## src/rtl/nav_pkg.sv

```systemverilog
// Shared direction encoding for the snake direction controller.
// Build option: NAV_SYNC_EN adds a two-flop button synchroniser in nav_chan.
package nav_pkg;

    localparam int DIR_W = 2;

    typedef enum logic [DIR_W-1:0] {
        DIR_UP    = 2'd0,
        DIR_LEFT  = 2'd1,
        DIR_DOWN  = 2'd2,
        DIR_RIGHT = 2'd3
    } dir_e;

    // Bit 0 separates the vertical pair (UP/DOWN) from the horizontal pair (LEFT/RIGHT).
    function automatic logic is_perp(input dir_e a, input dir_e b);
        logic [DIR_W-1:0] av;
        logic [DIR_W-1:0] bv;
        av = a;
        bv = b;
        return av[0] != bv[0];
    endfunction

endpackage

```

## src/rtl/nav_chan.sv

```systemverilog
// One player: press edge detect, perpendicular filter, turn FIFO and direction register.
// Build option: NAV_SYNC_EN inserts a two-flop synchroniser (reset to 1) ahead of edge detect.
module nav_chan
    import nav_pkg::*;
#(
    parameter int QDEPTH = 2
) (
    input  logic clk,
    input  logic rst_n,
    input  logic btn_up,
    input  logic btn_left,
    input  logic btn_down,
    input  logic btn_right,
    input  logic tick,
    output dir_e state,
    output logic turned,
    output logic dropped
);

    localparam int CW = $clog2(QDEPTH + 1);
    localparam logic [CW-1:0] FULL = CW'(QDEPTH);

    logic [3:0] btn_raw;
    logic [3:0] btn_s;

    assign btn_raw = {btn_right, btn_down, btn_left, btn_up};

`ifdef NAV_SYNC_EN
    logic [3:0] sync1_q, sync1_d;
    logic [3:0] sync2_q, sync2_d;

    always_comb begin
        sync1_d = btn_raw;
        sync2_d = sync1_q;
    end

    always_ff @(posedge clk or negedge rst_n) begin
        if (!rst_n) begin
            sync1_q <= 4'hF;
            sync2_q <= 4'hF;
        end else begin
            sync1_q <= sync1_d;
            sync2_q <= sync2_d;
        end
    end

    assign btn_s = sync2_q;
`else
    assign btn_s = btn_raw;
`endif

    logic [3:0]    prev_q, prev_d;
    dir_e          fifo_q [QDEPTH];
    dir_e          fifo_d [QDEPTH];
    logic [CW-1:0] cnt_q, cnt_d;
    dir_e          state_q, state_d;
    logic          turned_q, turned_d;
    logic          dropped_q, dropped_d;

    logic [3:0]    press;
    logic          req_vld;
    dir_e          req_dir;
    dir_e          ref_dir;
    logic          accept;
    logic          pop;
    logic          push;
    logic [CW-1:0] wr_idx;

    always_comb begin
        prev_d  = btn_s;
        press   = btn_s & ~prev_q;
        req_vld = |press;
        req_dir = DIR_UP;
        if (press[1])      req_dir = DIR_LEFT;
        else if (press[3]) req_dir = DIR_RIGHT;
        else if (press[2]) req_dir = DIR_DOWN;
        else if (press[0]) req_dir = DIR_UP;

        // New requests are judged against the last queued turn, not the live direction.
        ref_dir = state_q;
        for (int i = 0; i < QDEPTH; i++) begin
            if (cnt_q != '0 && CW'(i) == cnt_q - 1'b1) ref_dir = fifo_q[i];
        end

        accept    = req_vld && is_perp(req_dir, ref_dir);
        pop       = tick && (cnt_q != '0);
        push      = accept && ((cnt_q != FULL) || pop);
        dropped_d = accept && (cnt_q == FULL) && !pop;
        wr_idx    = pop ? cnt_q - 1'b1 : cnt_q;

        fifo_d = fifo_q;
        if (pop) begin
            for (int i = 0; i < QDEPTH - 1; i++) fifo_d[i] = fifo_q[i + 1];
        end
        for (int i = 0; i < QDEPTH; i++) begin
            if (push && CW'(i) == wr_idx) fifo_d[i] = req_dir;
        end

        cnt_d    = cnt_q + CW'(push) - CW'(pop);
        state_d  = pop ? fifo_q[0] : state_q;
        turned_d = pop;
    end

    always_ff @(posedge clk or negedge rst_n) begin
        if (!rst_n) begin
            prev_q    <= 4'hF;
            cnt_q     <= '0;
            state_q   <= DIR_UP;
            turned_q  <= 1'b0;
            dropped_q <= 1'b0;
            for (int i = 0; i < QDEPTH; i++) fifo_q[i] <= DIR_UP;
        end else begin
            prev_q    <= prev_d;
            cnt_q     <= cnt_d;
            state_q   <= state_d;
            turned_q  <= turned_d;
            dropped_q <= dropped_d;
            fifo_q    <= fifo_d;
        end
    end

    assign state   = state_q;
    assign turned  = turned_q;
    assign dropped = dropped_q;

endmodule

```

## src/rtl/snake_dir_ctrl.sv

```systemverilog
// Multi-player snake direction controller: one nav_chan per player, common TICK.
// Build option: NAV_SYNC_EN enables per-button synchronisers inside each channel.
module snake_dir_ctrl
    import nav_pkg::*;
#(
    parameter int PLAYERS = 1,
    parameter int QDEPTH  = 2
) (
    input  logic                   CLK,
    input  logic                   RESET,
    input  logic [PLAYERS-1:0]     BTN_UP,
    input  logic [PLAYERS-1:0]     BTN_LEFT,
    input  logic [PLAYERS-1:0]     BTN_DOWN,
    input  logic [PLAYERS-1:0]     BTN_RIGHT,
    input  logic                   TICK,
    output logic [2*PLAYERS-1:0]   STATE,
    output logic [PLAYERS-1:0]     TURNED,
    output logic [PLAYERS-1:0]     DROPPED
);

    for (genvar p = 0; p < PLAYERS; p++) begin : g_chan
        dir_e chan_state;

        nav_chan #(
            .QDEPTH (QDEPTH)
        ) u_chan (
            .clk       (CLK),
            .rst_n     (RESET),
            .btn_up    (BTN_UP[p]),
            .btn_left  (BTN_LEFT[p]),
            .btn_down  (BTN_DOWN[p]),
            .btn_right (BTN_RIGHT[p]),
            .tick      (TICK),
            .state     (chan_state),
            .turned    (TURNED[p]),
            .dropped   (DROPPED[p])
        );

        assign STATE[2*p +: 2] = chan_state;
    end

endmodule

```

## config.mk

```make
export PLATFORM = asap7
export DESIGN_NAME = snake_dir_ctrl
export DESIGN_NICKNAME = d
export VERILOG_FILES = /design/src/rtl/nav_pkg.sv /design/src/rtl/nav_chan.sv /design/src/rtl/snake_dir_ctrl.sv
export SDC_FILE = /design/constraint.sdc
export NUM_CORES = 1
export LEC_CHECK = 0
export BUFFER_PORTS_ARGS = -buffer_cell BUFx4_ASAP7_75t_R
export CORE_ASPECT_RATIO = 0.75
export CORE_MARGIN = 1.5
export CORE_UTILIZATION = 30
export CORNER = TC
export CTS_BUF_LIST = BUFx16f_ASAP7_75t_R
export CTS_CLUSTER_DIAMETER = 5
export DETAILED_ROUTE_END_ITERATION = 10
export SLEW_MARGIN = 20
export SYNTH_ARGS = -nofsm -noshare
export SYNTH_HDL_FRONTEND = slang
export SYNTH_SLANG_ARGS = --single-unit
export TNS_END_PERCENT = 10
```

## constraint.sdc

```tcl
# times in ps, capacitances in fF
create_clock -name CLK -period 260 [get_ports CLK]
set_clock_uncertainty 20 [all_clocks]
set_input_delay 26 -clock CLK [delete_from_list [all_inputs] [get_ports CLK]]
set_output_delay 26 -clock CLK [all_outputs]
set_load 2 [all_outputs]
```

==> results.sh, run 1 <==
export IMPL_status="complete, but fails checks"
export IMPL_violations_in_the_final_reports="negative setup slack"
export IMPL_final_layout_size_suffix_gt1_share_pct=44.6
export IMPL_start_util_pct=32.3
export IMPL_fmax_ghz=3.64
export IMPL_post_dp_hpwl_um=176
export IMPL_areaGrowthSynthToFinish_pct=44.5
export IMPL_die_h_um=8.50
export IMPL_grt_overflow_total=0
export IMPL_layoutNonFillerInstCount=168
export IMPL_final_setup_viol_count=7
export IMPL_synthesis_area_um2=12.1
export IMPL_yosys_area_share_xor_xnor_pct=0
export IMPL_cts_made_buffers=3
export IMPL_final_antenna_net_count=0
export IMPL_grt_pass1_vias=858
export IMPL_lkg_pwr_uw=0.0132
export IMPL_vias_per_cell=5.58
export IMPL_yosys_cell_types=25
export IMPL_clkSinkCount=14
export IMPL_grt_max_degree=15
export IMPL_synth_compound_area_share_pct=28.2
export IMPL_worst_ep_arrival_time_ps=272
export IMPL_finalNetCount=138
export IMPL_synth_sequential_area_ratio_pct=43.9
export IMPL_detail_route_wl_per_cell_um=1.40
export IMPL_rsz0062_at_grt="true"
export IMPL_h_tree_level_count=1
export IMPL_post_synth_top_area_cell="DFFASRHQNx1_ASAP7_75t_R"
export IMPL_synth_area_leaders="DFFASRHQNx1_ASAP7_75t_R 44%, NAND2x1_ASAP7_75t_R 8.0%, AO21x1_ASAP7_75t_R 4.3%, OA21x2_ASAP7_75t_R 4.2%, AOI22x1_ASAP7_75t_R 3.6%"
export IMPL_finalCriticalPeriod_ps=275
export IMPL_design_die_area_um2=87.8
export IMPL_routabilityCongestion=0.504
export IMPL_post_synthesis_average_cell_area_um2=0.146
export IMPL_io_pins=11
export IMPL_clk_latency_ps=36
export IMPL_post_route_util_pct=46.7
export IMPL_critical_path_rt_ps=258
export IMPL_total_non_filler_cell_area_in_the_finished_layout_um2=17.5
export IMPL_post_synth_and_or_nand_nor_area_fraction_pct=18.9
export IMPL_critPathKind="reg -> reg"
export IMPL_synthDominantCellAreaShare_pct=43.9
export IMPL_first_pass_iters=2
export IMPL_gr_usage_all_layers_pct=3.68
export IMPL_violation_count_after_the_first_detailed_routing_iteration=13
export IMPL_critPathCaptureType="register"
export IMPL_synth_seq_cells=14
export IMPL_critPathMaxFanout=6
export IMPL_place_inst=154
export IMPL_horizontal_die_dimension_um=10.3
export IMPL_max_slew_margin_rel_pct=77.4
export IMPL_place_area_um2=15.7
export IMPL_cts_max_path_buffers=2
export IMPL_cts_tree="done"
export IMPL_cts_root_buffer_cell="BUFx16f_ASAP7_75t_R"
export IMPL_syn_inst=83
export IMPL_grt_pass1_wl_um=400
export IMPL_routed_wirelength_um=235
export IMPL_ys_warnings_count=1
export IMPL_drc=0
export IMPL_report_final_hold_viol_count=0
export IMPL_detailroute_via_count=938
export IMPL_ir_drop_mv=4.43
export IMPL_post_route_period_util_pct=106
export IMPL_reg_to_reg_slack_setup_ps=-15
export IMPL_core_area_um2=37.4
export IMPL_synth_adder_area_share_pct=0
export IMPL_layout_setup_ws_ps=-14.6
export IMPL_power_density_nw_per_um2=23800
export IMPL_worst_hold_path_type="in -> reg"
export IMPL_worstSetupStartpointType="register"
export IMPL_worst_slew_pin_slew_ps=72.3
export IMPL_final_max_slew_violation_count=0
export IMPL_number_of_buffers_inserted_by_port_buffering=10
export IMPL_rows=19
export IMPL_cap_violations=0
export IMPL_cts_clk_slew_worst_paths_ps=9
export IMPL_antenna_cells_inserted=0
export IMPL_synth_comb_area_leader="compound AO/OA/AOI/OAI gates"
## through the flow
| stage | setup slack, ps | setup TNS [ps] | hold slack, ps | power (µW) |
|---|---|---|---|---|
| finish | -14.6 | -61.0 | 6.69 | 416 |
| global route | -20.7 | -103 | 6.82 | 431 |
| CTS | -15.3 | -62.4 | 6.26 | 417 |
| detailed placement | -20.9 | -105 | 13.5 | 302 |
| global placement | -18.1 | -75.2 | 13.4 | 301 |
| floorplan | -19.4 | -94.9 | -20.7 | 247 |
## final timing paths
kind,endpoint,startpoint,cells after the start
max in group asynchronous,g_chan[0].u_chan.prev_q[1]$_DFF_PN1_,RESET,3
setup / recovery,g_chan[0].u_chan.dropped$_DFF_PN0_,g_chan[0].u_chan.cnt_q[1]$_DFF_PN0_,6
hold reg to reg,g_chan[0].u_chan.fifo_q[1]$_DFFE_PN0P_,g_chan[0].u_chan.fifo_q[1]$_DFFE_PN0P_,1
setup reg to reg,g_chan[0].u_chan.dropped$_DFF_PN0_,g_chan[0].u_chan.cnt_q[1]$_DFF_PN0_,6
min in group asynchronous,g_chan[0].u_chan.dropped$_DFF_PN0_,RESET,3
hold / removal,g_chan[0].u_chan.dropped$_DFF_PN0_,TICK,3
## repair_timing
item	4_1_cts	5_1_grt
endpoints found under the setup margin	7	8
hold buffers	10	0
endpoints found under the hold margin	18	0
resized for setup	1	1
setup buffers	0	0
pin swaps	7	2
## routing by layer
| metal | vias to the layer above | routed length, µm | GRT usage [%] |
|---|---|---|---|
| M1 | 367 | - | - |
| M2 | 519 | 98 | 8.35 |
| M3 | 47 | 105 | 6.49 |
| M4 | 5 | 27 | 2.16 |
| M5 | 0 | 4 | 1.00 |
| M6 | 0 | 0 | 0 |
| M7 | - | 0 | 0 |
## cell families (layout without fill, tap and decap cells)
logic type             Yosys count  in the layout
AO/OA/AOI/OAI                   28             28
buffers and inverters           15             49
flip-flops                      14             14
other                            1             14
AND/OR/NAND/NOR                 25             25
## layout by cell type (no fill, tap or decap), types with 3 or more instances in the layout
master / count
INVx2_ASAP7_75t_R: 3
OA21x2_ASAP7_75t_R: 5
AND2x2_ASAP7_75t_R: 4
OA211x2_ASAP7_75t_R: 3
AO22x1_ASAP7_75t_R: 3
TIEHIx1_ASAP7_75t_R: 14
BUFx4_ASAP7_75t_R: 10
NAND2x1_ASAP7_75t_R: 10
AOI22x1_ASAP7_75t_R: 3
BUFx2_ASAP7_75t_R: 10
DFFASRHQNx1_ASAP7_75t_R: 14
AO21x1_ASAP7_75t_R: 6
INVx1_ASAP7_75t_R: 8
BUFx16f_ASAP7_75t_R: 3
BUFx3_ASAP7_75t_R: 13
AND3x1_ASAP7_75t_R: 3
## power breakdown
part / internal, µW / total [µW] / switching (µW)
Clock: 80.6 / 110 / 29.3
Combinational: 110 / 206 / 95.7
Sequential: 85.9 / 100 / 14.3
Total: 277 / 416 / 139
## layout make-up
type	instances	area [µm²]
fill	178	19.9
multi-input combinational	53	5.77
sequential	14	5.31
timing repair buffer	35	3.18
tap	38	1.11
clock buffer	3	0.962
tie	14	0.612
inverter	10	0.467
clock inverter	1	0.0583
## state kept, by name (all words and copies together), names as in the netlist
name                   flops
g_chan.u_chan.turned       1
g_chan.u_chan.cnt_q        2
g_chan.u_chan.prev_q       4
g_chan.u_chan.fifo_q       4
g_chan.u_chan.state        2
g_chan.u_chan.dropped      1
## critical path, stage by stage, from the launching register on
cell                     delay [ps]
DFFASRHQNx1_ASAP7_75t_R          72
NAND2x1_ASAP7_75t_R              13
OA211x2_ASAP7_75t_R              38
OR3x2_ASAP7_75t_R                44
BUFx3_ASAP7_75t_R                25
NAND2x2_ASAP7_75t_R              12
AND4x1_ASAP7_75t_R               31
## cell usage after synthesis
cell / number
DFFASRHQNx1_ASAP7_75t_R: 14
NAND2x1_ASAP7_75t_R: 11
OA211x2_ASAP7_75t_R: 3
AO32x1_ASAP7_75t_R: 1
TIEHIx1_ASAP7_75t_R: 1
AO222x2_ASAP7_75t_R: 1
NOR2x1_ASAP7_75t_R: 1
AND4x1_ASAP7_75t_R: 2
OAI21x1_ASAP7_75t_R: 1
INVx2_ASAP7_75t_R: 1
AOI221x1_ASAP7_75t_R: 1
BUFx6f_ASAP7_75t_R: 3
AND2x2_ASAP7_75t_R: 4
AND3x1_ASAP7_75t_R: 3
OA21x2_ASAP7_75t_R: 5
AO21x1_ASAP7_75t_R: 6
OR3x1_ASAP7_75t_R: 1
BUFx2_ASAP7_75t_R: 2
AOI22x1_ASAP7_75t_R: 3
AOI21x1_ASAP7_75t_R: 2
INVx1_ASAP7_75t_R: 9
AO22x1_ASAP7_75t_R: 3
OR2x2_ASAP7_75t_R: 2
AOI211x1_ASAP7_75t_R: 2
NOR3x1_ASAP7_75t_R: 1
Power figures use the tool's default switching activity.
==> run 2: changes to the inputs <==
- BUFFER_PORTS_ARGS: -buffer_cell BUFx4_ASAP7_75t_R -> -buffer_cell BUFx2_ASAP7_75t_R
- SYNTH_HIERARCHICAL: not set -> 1
- SYNTH_MINIMUM_KEEP_SIZE: not set -> 0
==> run 2 against run 1 <==
- the flow still finishes with violations (negative setup slack)
- sequential share of layout area up 2.4 points
- non-clock buffer count down 7
- first-iteration DRC count up 140%
- sequential cell count unchanged
- die area down 3.0%
- worst hold slack worse by 4.6 ps
- sequential power about the same
- synthesized area down 4.3%
- largest power group unchanged
==> results.sh, run 2 <==
export IMPL_p_int_uw=248
export IMPL_layout_setup_ws_ps=-9.95
export IMPL_detailroute_via_count=782
export IMPL_vias_per_cell=5.05
export IMPL_critical_path_rt_ps=268
export IMPL_timing_critical_path_slowest_stage_cell="DFFASRHQNx1_ASAP7_75t_R"
export IMPL_finalNetCount=126
export IMPL_cts_root_buffer_cell="BUFx16f_ASAP7_75t_R"
export IMPL_gr_usage_all_layers_pct=3.41
export IMPL_grt_pass1_vias=761
export IMPL_post_dp_hpwl_um=167
export IMPL_layoutNonFillerInstCount=155
export IMPL_worst_ep_arrival_time_ps=278
export IMPL_final_common_cell="BUFx2_ASAP7_75t_R"
export IMPL_final_max_slew_violation_count=0
export IMPL_syn_inst=76
export IMPL_path_cells="AND2x2 -> AO211x2 -> AO21x2 -> OA211x2 -> AO21x2"
export IMPL_timing_critical_path_mode_cell="AO21x2_ASAP7_75t_R"
export IMPL_clk_latency_ps=35
export IMPL_critPathMaxFanout=7
export IMPL_filler_cell_count=176
export IMPL_critPathKind="reg -> reg"
export IMPL_fin_tns_setup_ps=-28.5
export IMPL_clkSinkCount=14
export IMPL_die_h_um=8.38
export IMPL_synth_area_leaders="DFFASRHQNx1_ASAP7_75t_R 46%, AOI21x1_ASAP7_75t_R 7.1%, NAND2x1_ASAP7_75t_R 5.3%, AO211x2_ASAP7_75t_R 4.0%, AO21x1_ASAP7_75t_R 3.8%"
export IMPL_worst_hold_path_type="in -> async"
export IMPL_synth_sequential_area_ratio_pct=45.9
export IMPL_critPathCaptureType="register"
export IMPL_synth_comb_area_leader="compound AO/OA/AOI/OAI gates"
export IMPL_core_area_um2=36.6
export IMPL_report_final_hold_viol_count=0
export IMPL_routabilityCongestion=0.501
export IMPL_design_die_area_um2=85.2
export IMPL_cts_tree="done"
export IMPL_ys_warnings_count=33
export IMPL_first_pass_iters=2
export IMPL_cts_setup_buffers=0
export IMPL_synth_seq_cells=14
export IMPL_max_slew_margin_rel_pct=84.0
export IMPL_power_frac_clock_pct=28.1
export IMPL_lkg_pwr_uw=0.0112
export IMPL_grt_pass1_wl_um=347
export IMPL_post_synthesis_average_cell_area_um2=0.152
export IMPL_cts_made_buffers=3
export IMPL_grt_overflow_total=0
export IMPL_yosys_area_share_xor_xnor_pct=0
export IMPL_fmax_ghz=3.70
export IMPL_synth_compound_area_share_pct=29.1
export IMPL_power_density_nw_per_um2=23000
export IMPL_ir_drop_mv=4.95
export IMPL_async_flop_share_pct=100
export IMPL_horizontal_die_dimension_um=10.2
export IMPL_violations_in_the_final_reports="negative setup slack"
export IMPL_wl_m2_um=92
export IMPL_yosys_cell_types=28
export IMPL_mostFrequentLayoutCells="21 x BUFx2_ASAP7_75t_R, 14 x DFFASRHQNx1_ASAP7_75t_R, 14 x TIEHIx1_ASAP7_75t_R, 8 x INVx1_ASAP7_75t_R"
export IMPL_final_antenna_net_count=0
export IMPL_cp_slowest_stage_delay_ps=74
export IMPL_finalCriticalPeriod_ps=270
export IMPL_cts_repair_resized=0
export IMPL_share_seq_of_total_power_pct=27.4
export IMPL_rsz0062_at_grt="true"
export IMPL_antenna_cells_inserted=0
export IMPL_grt_max_degree=11
export IMPL_post_route_period_util_pct=104
export IMPL_power_combinational_fraction_pct=44.5
export IMPL_post_synth_top_area_cell="DFFASRHQNx1_ASAP7_75t_R"
export IMPL_yosys_cell_count_top_type="DFFASRHQNx1_ASAP7_75t_R"
export IMPL_number_of_buffers_inserted_by_port_buffering=10
export IMPL_worst_slew_pin_slew_ps=51.3
export IMPL_biggest_registers_after_layout="g_chan.u_chan/fifo_q x4, g_chan.u_chan/prev_q x4"
export IMPL_final_setup_viol_count=5
export IMPL_cts_max_path_buffers=2
export IMPL_violation_count_after_the_first_detailed_routing_iteration=31
export IMPL_start_util_pct=31.6
export IMPL_areaGrowthSynthToFinish_pct=39.8
export IMPL_post_synth_and_or_nand_nor_area_fraction_pct=18.3
export IMPL_routed_wirelength_um=213
export IMPL_h_tree_level_count=1
export IMPL_cts_clk_slew_worst_paths_ps=9
export IMPL_status="complete, but fails checks"
export IMPL_power_switching_uw=125
export IMPL_cap_violations=0
export IMPL_place_inst=141
export IMPL_switching_power_as_a_share_of_total_power_pct=33.5
export IMPL_worstSetupStartpointType="register"
export IMPL_synthDominantCellAreaShare_pct=45.9
export IMPL_io_pins=11
export IMPL_synth_adder_area_share_pct=0
export IMPL_detail_route_wl_per_cell_um=1.37
export IMPL_rows=19
export IMPL_m3_length_um=92
export IMPL_synthesis_area_um2=11.6
export IMPL_final_layout_size_suffix_gt1_share_pct=40.2
export IMPL_drc=0
export IMPL_routed_wl_m4_um=21
export IMPL_leading_cell_types_by_count_after_synthesis="14 x DFFASRHQNx1_ASAP7_75t_R, 8 x INVx1_ASAP7_75t_R, 7 x AOI21x1_ASAP7_75t_R, 7 x NAND2x1_ASAP7_75t_R, 5 x AO21x1_ASAP7_75t_R"
export IMPL_yosys_most_used_dff="DFFASRHQNx1_ASAP7_75t_R"
run 2: power groups by stage:
stage          sequential [µW]  clock [µW]  combinational (µW)
3_5_place_dp               103           0                 163
3_3_place_gp               103           0                 162
6_report                   102         105                 166
2_1_floorplan             99.2           0                 130
5_1_grt                    103         108                 173
4_1_cts                    102         106                 166
run 2: critical path, delay by kind of cell (launching register included):
family          cells  cell delay [ps]
simple gates        1               31
flops               1               74
compound gates      4              136
run 2: timing repair:
action | in CTS | in global routing
hold buffers | 11 | 0
setup endpoints to repair | 5 | 5
endpoints found under the hold margin | 18 | 0
run 2: layer usage:
metal	share of wire, %	GRT usage [%]	up-vias
M6	0	0	0
M4	9.9	1.93	5
M2	43	7.83	422
M5	3.3	1.37	0
M3	43	5.80	25
M1	-	-	330
M7	0	0	-
run 2: layout make-up:
class / count / area (µm²) / area share, %
clock buffer: 3 / 0.962 / 5.95
inverter: 9 / 0.423 / 2.61
tie: 14 / 0.612 / 3.79
multi-input combinational: 49 / 5.61 / 34.7
tap: 38 / 1.11 / 6.85
sequential: 14 / 5.31 / 32.8
timing repair buffer: 28 / 2.14 / 13.3
run 2: logic make-up after synthesis:
group / count (synthesis)
compound gates: 27
flops: 14
simple gates: 22
other cells: 1
buf+inv: 12
run 2: stage by stage:
stage	area [µm²]	util, %	setup slack, ps	power (µW)	hold WS, ps
after floorplan	12.3	-	0.388	230	-20.7
after global placement	14.4	39.4	-6.74	265	12.3
after detailed placement	14.4	39.4	-9.66	266	12.6
after CTS	16.2	44.2	-8.34	374	0.732
after global routing	16.2	44.2	-14.4	385	2.84
final	16.2	44.2	-9.95	372	2.08
run 2: path summary, 6_finish.rpt:
kind	slack, ps	from	to	depth (start not counted)
max in group asynchronous	167	RESET	g_chan[0].u_chan/fifo_q[3]$_DFFE_PN0P_	4
min in group CLK	9	BTN_UP	g_chan[0].u_chan/prev_q[0]$_DFF_PN1_	3
min reg2reg	41	g_chan[0].u_chan/fifo_q[1]$_DFFE_PN0P_	g_chan[0].u_chan/fifo_q[1]$_DFFE_PN0P_	1
max reg2reg	-10	g_chan[0].u_chan/cnt_q[1]$_DFF_PN0_	g_chan[0].u_chan/cnt_q[0]$_DFF_PN0_	5
min	2	RESET	g_chan[0].u_chan/prev_q[1]$_DFF_PN1_	3
max	-10	g_chan[0].u_chan/cnt_q[1]$_DFF_PN0_	g_chan[0].u_chan/cnt_q[0]$_DFF_PN0_	5
==> run 3: changes to the inputs <==
- CTS_BUF_LIST: BUFx16f_ASAP7_75t_R -> not set
- MAX_ROUTING_LAYER: not set -> M5
==> run 3 against run 2 <==
- the flow still finishes with violations (negative setup slack)
- sequential power about the same
- die area is the same
- critical path depth did not move
- first-iteration DRC count shrank 32%
- critical endpoint unchanged
- largest cell class unchanged
- clock power is 71% lower
- sequential cell count stayed put
- combinational power about the same
- global-route usage grew 0.81 points
- core utilization down 1.6 points
- largest power group unchanged
- via count increased by 0.26%
- wire length decreased by 5.2%
- cell count rose by 1.3%
==> results.sh, run 3 (synthesized netlist as in run 2, its figures left out) <==
export IMPL_wl_m2_um=91
export IMPL_hold_path_startpoint="TICK"
export IMPL_clk_latency_ps=42
export IMPL_grt_pass1_wl_um=340
export IMPL_cp_top_family="compound AO/OA/AOI/OAI gates"
export IMPL_grt_pass1_vias=778
export IMPL_vias_per_cell=4.99
export IMPL_worstSetupStartpointType="register"
export IMPL_horizontal_die_dimension_um=10.2
export IMPL_post_dp_hpwl_um=165
export IMPL_crit_path_buffers_inverters=0
export IMPL_antenna_cells_inserted=0
export IMPL_power_density_nw_per_um2=19100
export IMPL_final_common_cell="BUFx2_ASAP7_75t_R"
export IMPL_reg_to_reg_slack_setup_ps=-12
export IMPL_areaGrowthSynthToFinish_pct=34.7
export IMPL_critical_path_rt_ps=277
export IMPL_place_inst=141
export IMPL_place_area_um2=14.4
export IMPL_lkg_pwr_uw=0.00999
export IMPL_layoutNonFillerInstCount=157
export IMPL_fin_worst_hold_slack_ps=0.685
export IMPL_mostFrequentLayoutCells="26 x BUFx2_ASAP7_75t_R, 14 x DFFASRHQNx1_ASAP7_75t_R, 14 x TIEHIx1_ASAP7_75t_R, 8 x INVx1_ASAP7_75t_R"
export IMPL_grt_overflow_total=0
export IMPL_first_pass_iters=3
export IMPL_worst_hold_path_type="in -> reg"
export IMPL_post_route_period_util_pct=104
export IMPL_cts_clk_slew_worst_paths_ps=24
export IMPL_groute_layer_m3_usage_pct=5.91
export IMPL_reg2reg_to="g_chan[0].u_chan/cnt_q[0]$_DFF_PN0_"
export IMPL_layout_setup_ws_ps=-11.6
export IMPL_timing_critical_path_slowest_stage_cell="DFFASRHQNx1_ASAP7_75t_R"
export IMPL_gr_usage_all_layers_pct=4.23
export IMPL_filler_cell_count=184
export IMPL_routed_wirelength_um=202
export IMPL_critPathKind="reg -> reg"
export IMPL_cp_slowest_stage_delay_ps=79
export IMPL_hold_depth=3
export IMPL_io_pins=11
export IMPL_total_non_filler_cell_area_in_the_finished_layout_um2=15.6
export IMPL_die_h_um=8.38
export IMPL_finalNetCount=128
export IMPL_start_util_pct=31.6
export IMPL_finalCriticalPeriod_ps=272
export IMPL_detail_route_wl_per_cell_um=1.29
export IMPL_drc=0
export IMPL_violations_in_the_final_reports="negative setup slack"
export IMPL_final_setup_viol_count=5
export IMPL_number_of_buffers_inserted_by_port_buffering=10
export IMPL_cts_max_path_buffers=2
export IMPL_cap_violations=0
export IMPL_h_tree_level_count=1
export IMPL_worst_ep_arrival_time_ps=289
export IMPL_cts_root_buffer_cell="BUFx2_ASAP7_75t_R"
export IMPL_cts_tree="done"
export IMPL_grt_use_m2_pct=7.40
export IMPL_clkSinkCount=14
export IMPL_detailroute_via_count=784
export IMPL_cts_setup_buffers=0
export IMPL_m3_length_um=89
export IMPL_worst_slew_pin_slew_ps=68.3
export IMPL_final_antenna_net_count=0
export IMPL_timing_critical_path_mode_cell="AO21x2_ASAP7_75t_R"
export IMPL_design_die_area_um2=85.2
export IMPL_post_route_util_pct=42.6
export IMPL_rsz0062_at_grt="true"
export IMPL_routed_wl_m4_um=17
export IMPL_critical_path_reg2reg_startpoint="g_chan[0].u_chan/cnt_q[1]$_DFF_PN0_"
export IMPL_path_cells="AND2x2 -> AO211x2 -> AO21x2 -> OA211x2 -> AO21x2"
export IMPL_fmax_ghz=3.68
export IMPL_hold_path_endpoint="g_chan[0].u_chan/dropped$_DFF_PN0_"
export IMPL_rows=19
export IMPL_final_max_slew_violation_count=0
export IMPL_r2r_worst_path_cells=5
export IMPL_biggest_registers_after_layout="g_chan.u_chan/fifo_q x4, g_chan.u_chan/prev_q x4"
export IMPL_grt_max_degree=15
export IMPL_cts_repair_resized=0
export IMPL_globalRoute_busiestLayer="M2"
export IMPL_core_area_um2=36.6
export IMPL_ir_drop_mv=3.44
export IMPL_violation_count_after_the_first_detailed_routing_iteration=21
export IMPL_report_final_hold_viol_count=0
export IMPL_final_layout_size_suffix_gt1_share_pct=41.2
export IMPL_grt_m4_usage_pct=1.88
export IMPL_max_slew_margin_rel_pct=78.6
export IMPL_critPathMaxFanout=7
export IMPL_critPathCaptureType="register"
export IMPL_cts_made_buffers=3
export IMPL_routabilityCongestion=0.529
export IMPL_status="complete, but fails checks"
## run 3: routing by layer
| metal | vias up | share of wire (%) |
|---|---|---|
| M7 | - | 0 |
| M6 | 0 | 0 |
| M5 | 0 | 2.0 |
| M4 | 5 | 8.4 |
| M3 | 25 | 44 |
| M2 | 420 | 45 |
| M1 | 334 | - |
## run 3: final cells by class
cell class	count	area, µm²	area share, %
Inverter	9	0.423	2.72
Tap cell	38	1.11	7.12
Sequential cell	14	5.31	34.1
Clock buffer	3	0.219	1.40
Multi-Input combinational cell	49	5.61	36.0
Timing Repair Buffer	30	2.29	14.7
Tie cell	14	0.612	3.93
## run 3: how the worst max path moves through the flow
| stage | startpoint | to | slack (ps) | cells past startpoint |
|---|---|---|---|---|
| after floorplan | g_chan[0].u_chan/cnt_q[1]$_DFF_PN0_ | g_chan[0].u_chan/cnt_q[0]$_DFF_PN0_ | 0.4 | 6 |
| after global placement | g_chan[0].u_chan/cnt_q[1]$_DFF_PN0_ | g_chan[0].u_chan/dropped$_DFF_PN0_ | -7 | 5 |
| after detailed placement | g_chan[0].u_chan/cnt_q[1]$_DFF_PN0_ | g_chan[0].u_chan/dropped$_DFF_PN0_ | -10 | 5 |
| after CTS | g_chan[0].u_chan/cnt_q[1]$_DFF_PN0_ | g_chan[0].u_chan/cnt_q[0]$_DFF_PN0_ | -12 | 5 |
| after global routing | g_chan[0].u_chan/cnt_q[1]$_DFF_PN0_ | g_chan[0].u_chan/dropped$_DFF_PN0_ | -16 | 5 |
| final | g_chan[0].u_chan/cnt_q[1]$_DFF_PN0_ | g_chan[0].u_chan/cnt_q[0]$_DFF_PN0_ | -12 | 5 |
## run 3: worst min-delay path, cell delays in order
cell,delay [ps]
BUFx2_ASAP7_75t_R,21
INVx1_ASAP7_75t_R,13
AND4x1_ASAP7_75t_R,18
## run 3: power by group
group | internal, µW | total [µW] | switching [µW]
clock | 12.0 | 30.8 | 18.8
sequential | 84.7 | 101 | 16.0
combinational | 82.5 | 166 | 83.0
total | 179 | 297 | 118
## run 3: what timing repair did
action | CTS | global route
endpoints found under the setup margin | 6 | 7
hold buffers | 13 | 0
hold endpoints to repair | 18 | 0
gates cloned | 0 | 0
## run 3: through the flow
step           TNS (ps)  setup slack [ps]  total power, µW
6_report          -32.4             -11.6              297
5_1_grt           -68.6             -16.5              310
4_1_cts           -35.5             -12.1              299
3_5_place_dp      -39.2             -9.82              266
3_3_place_gp      -19.3             -6.77              265
2_1_floorplan         0             0.388              230
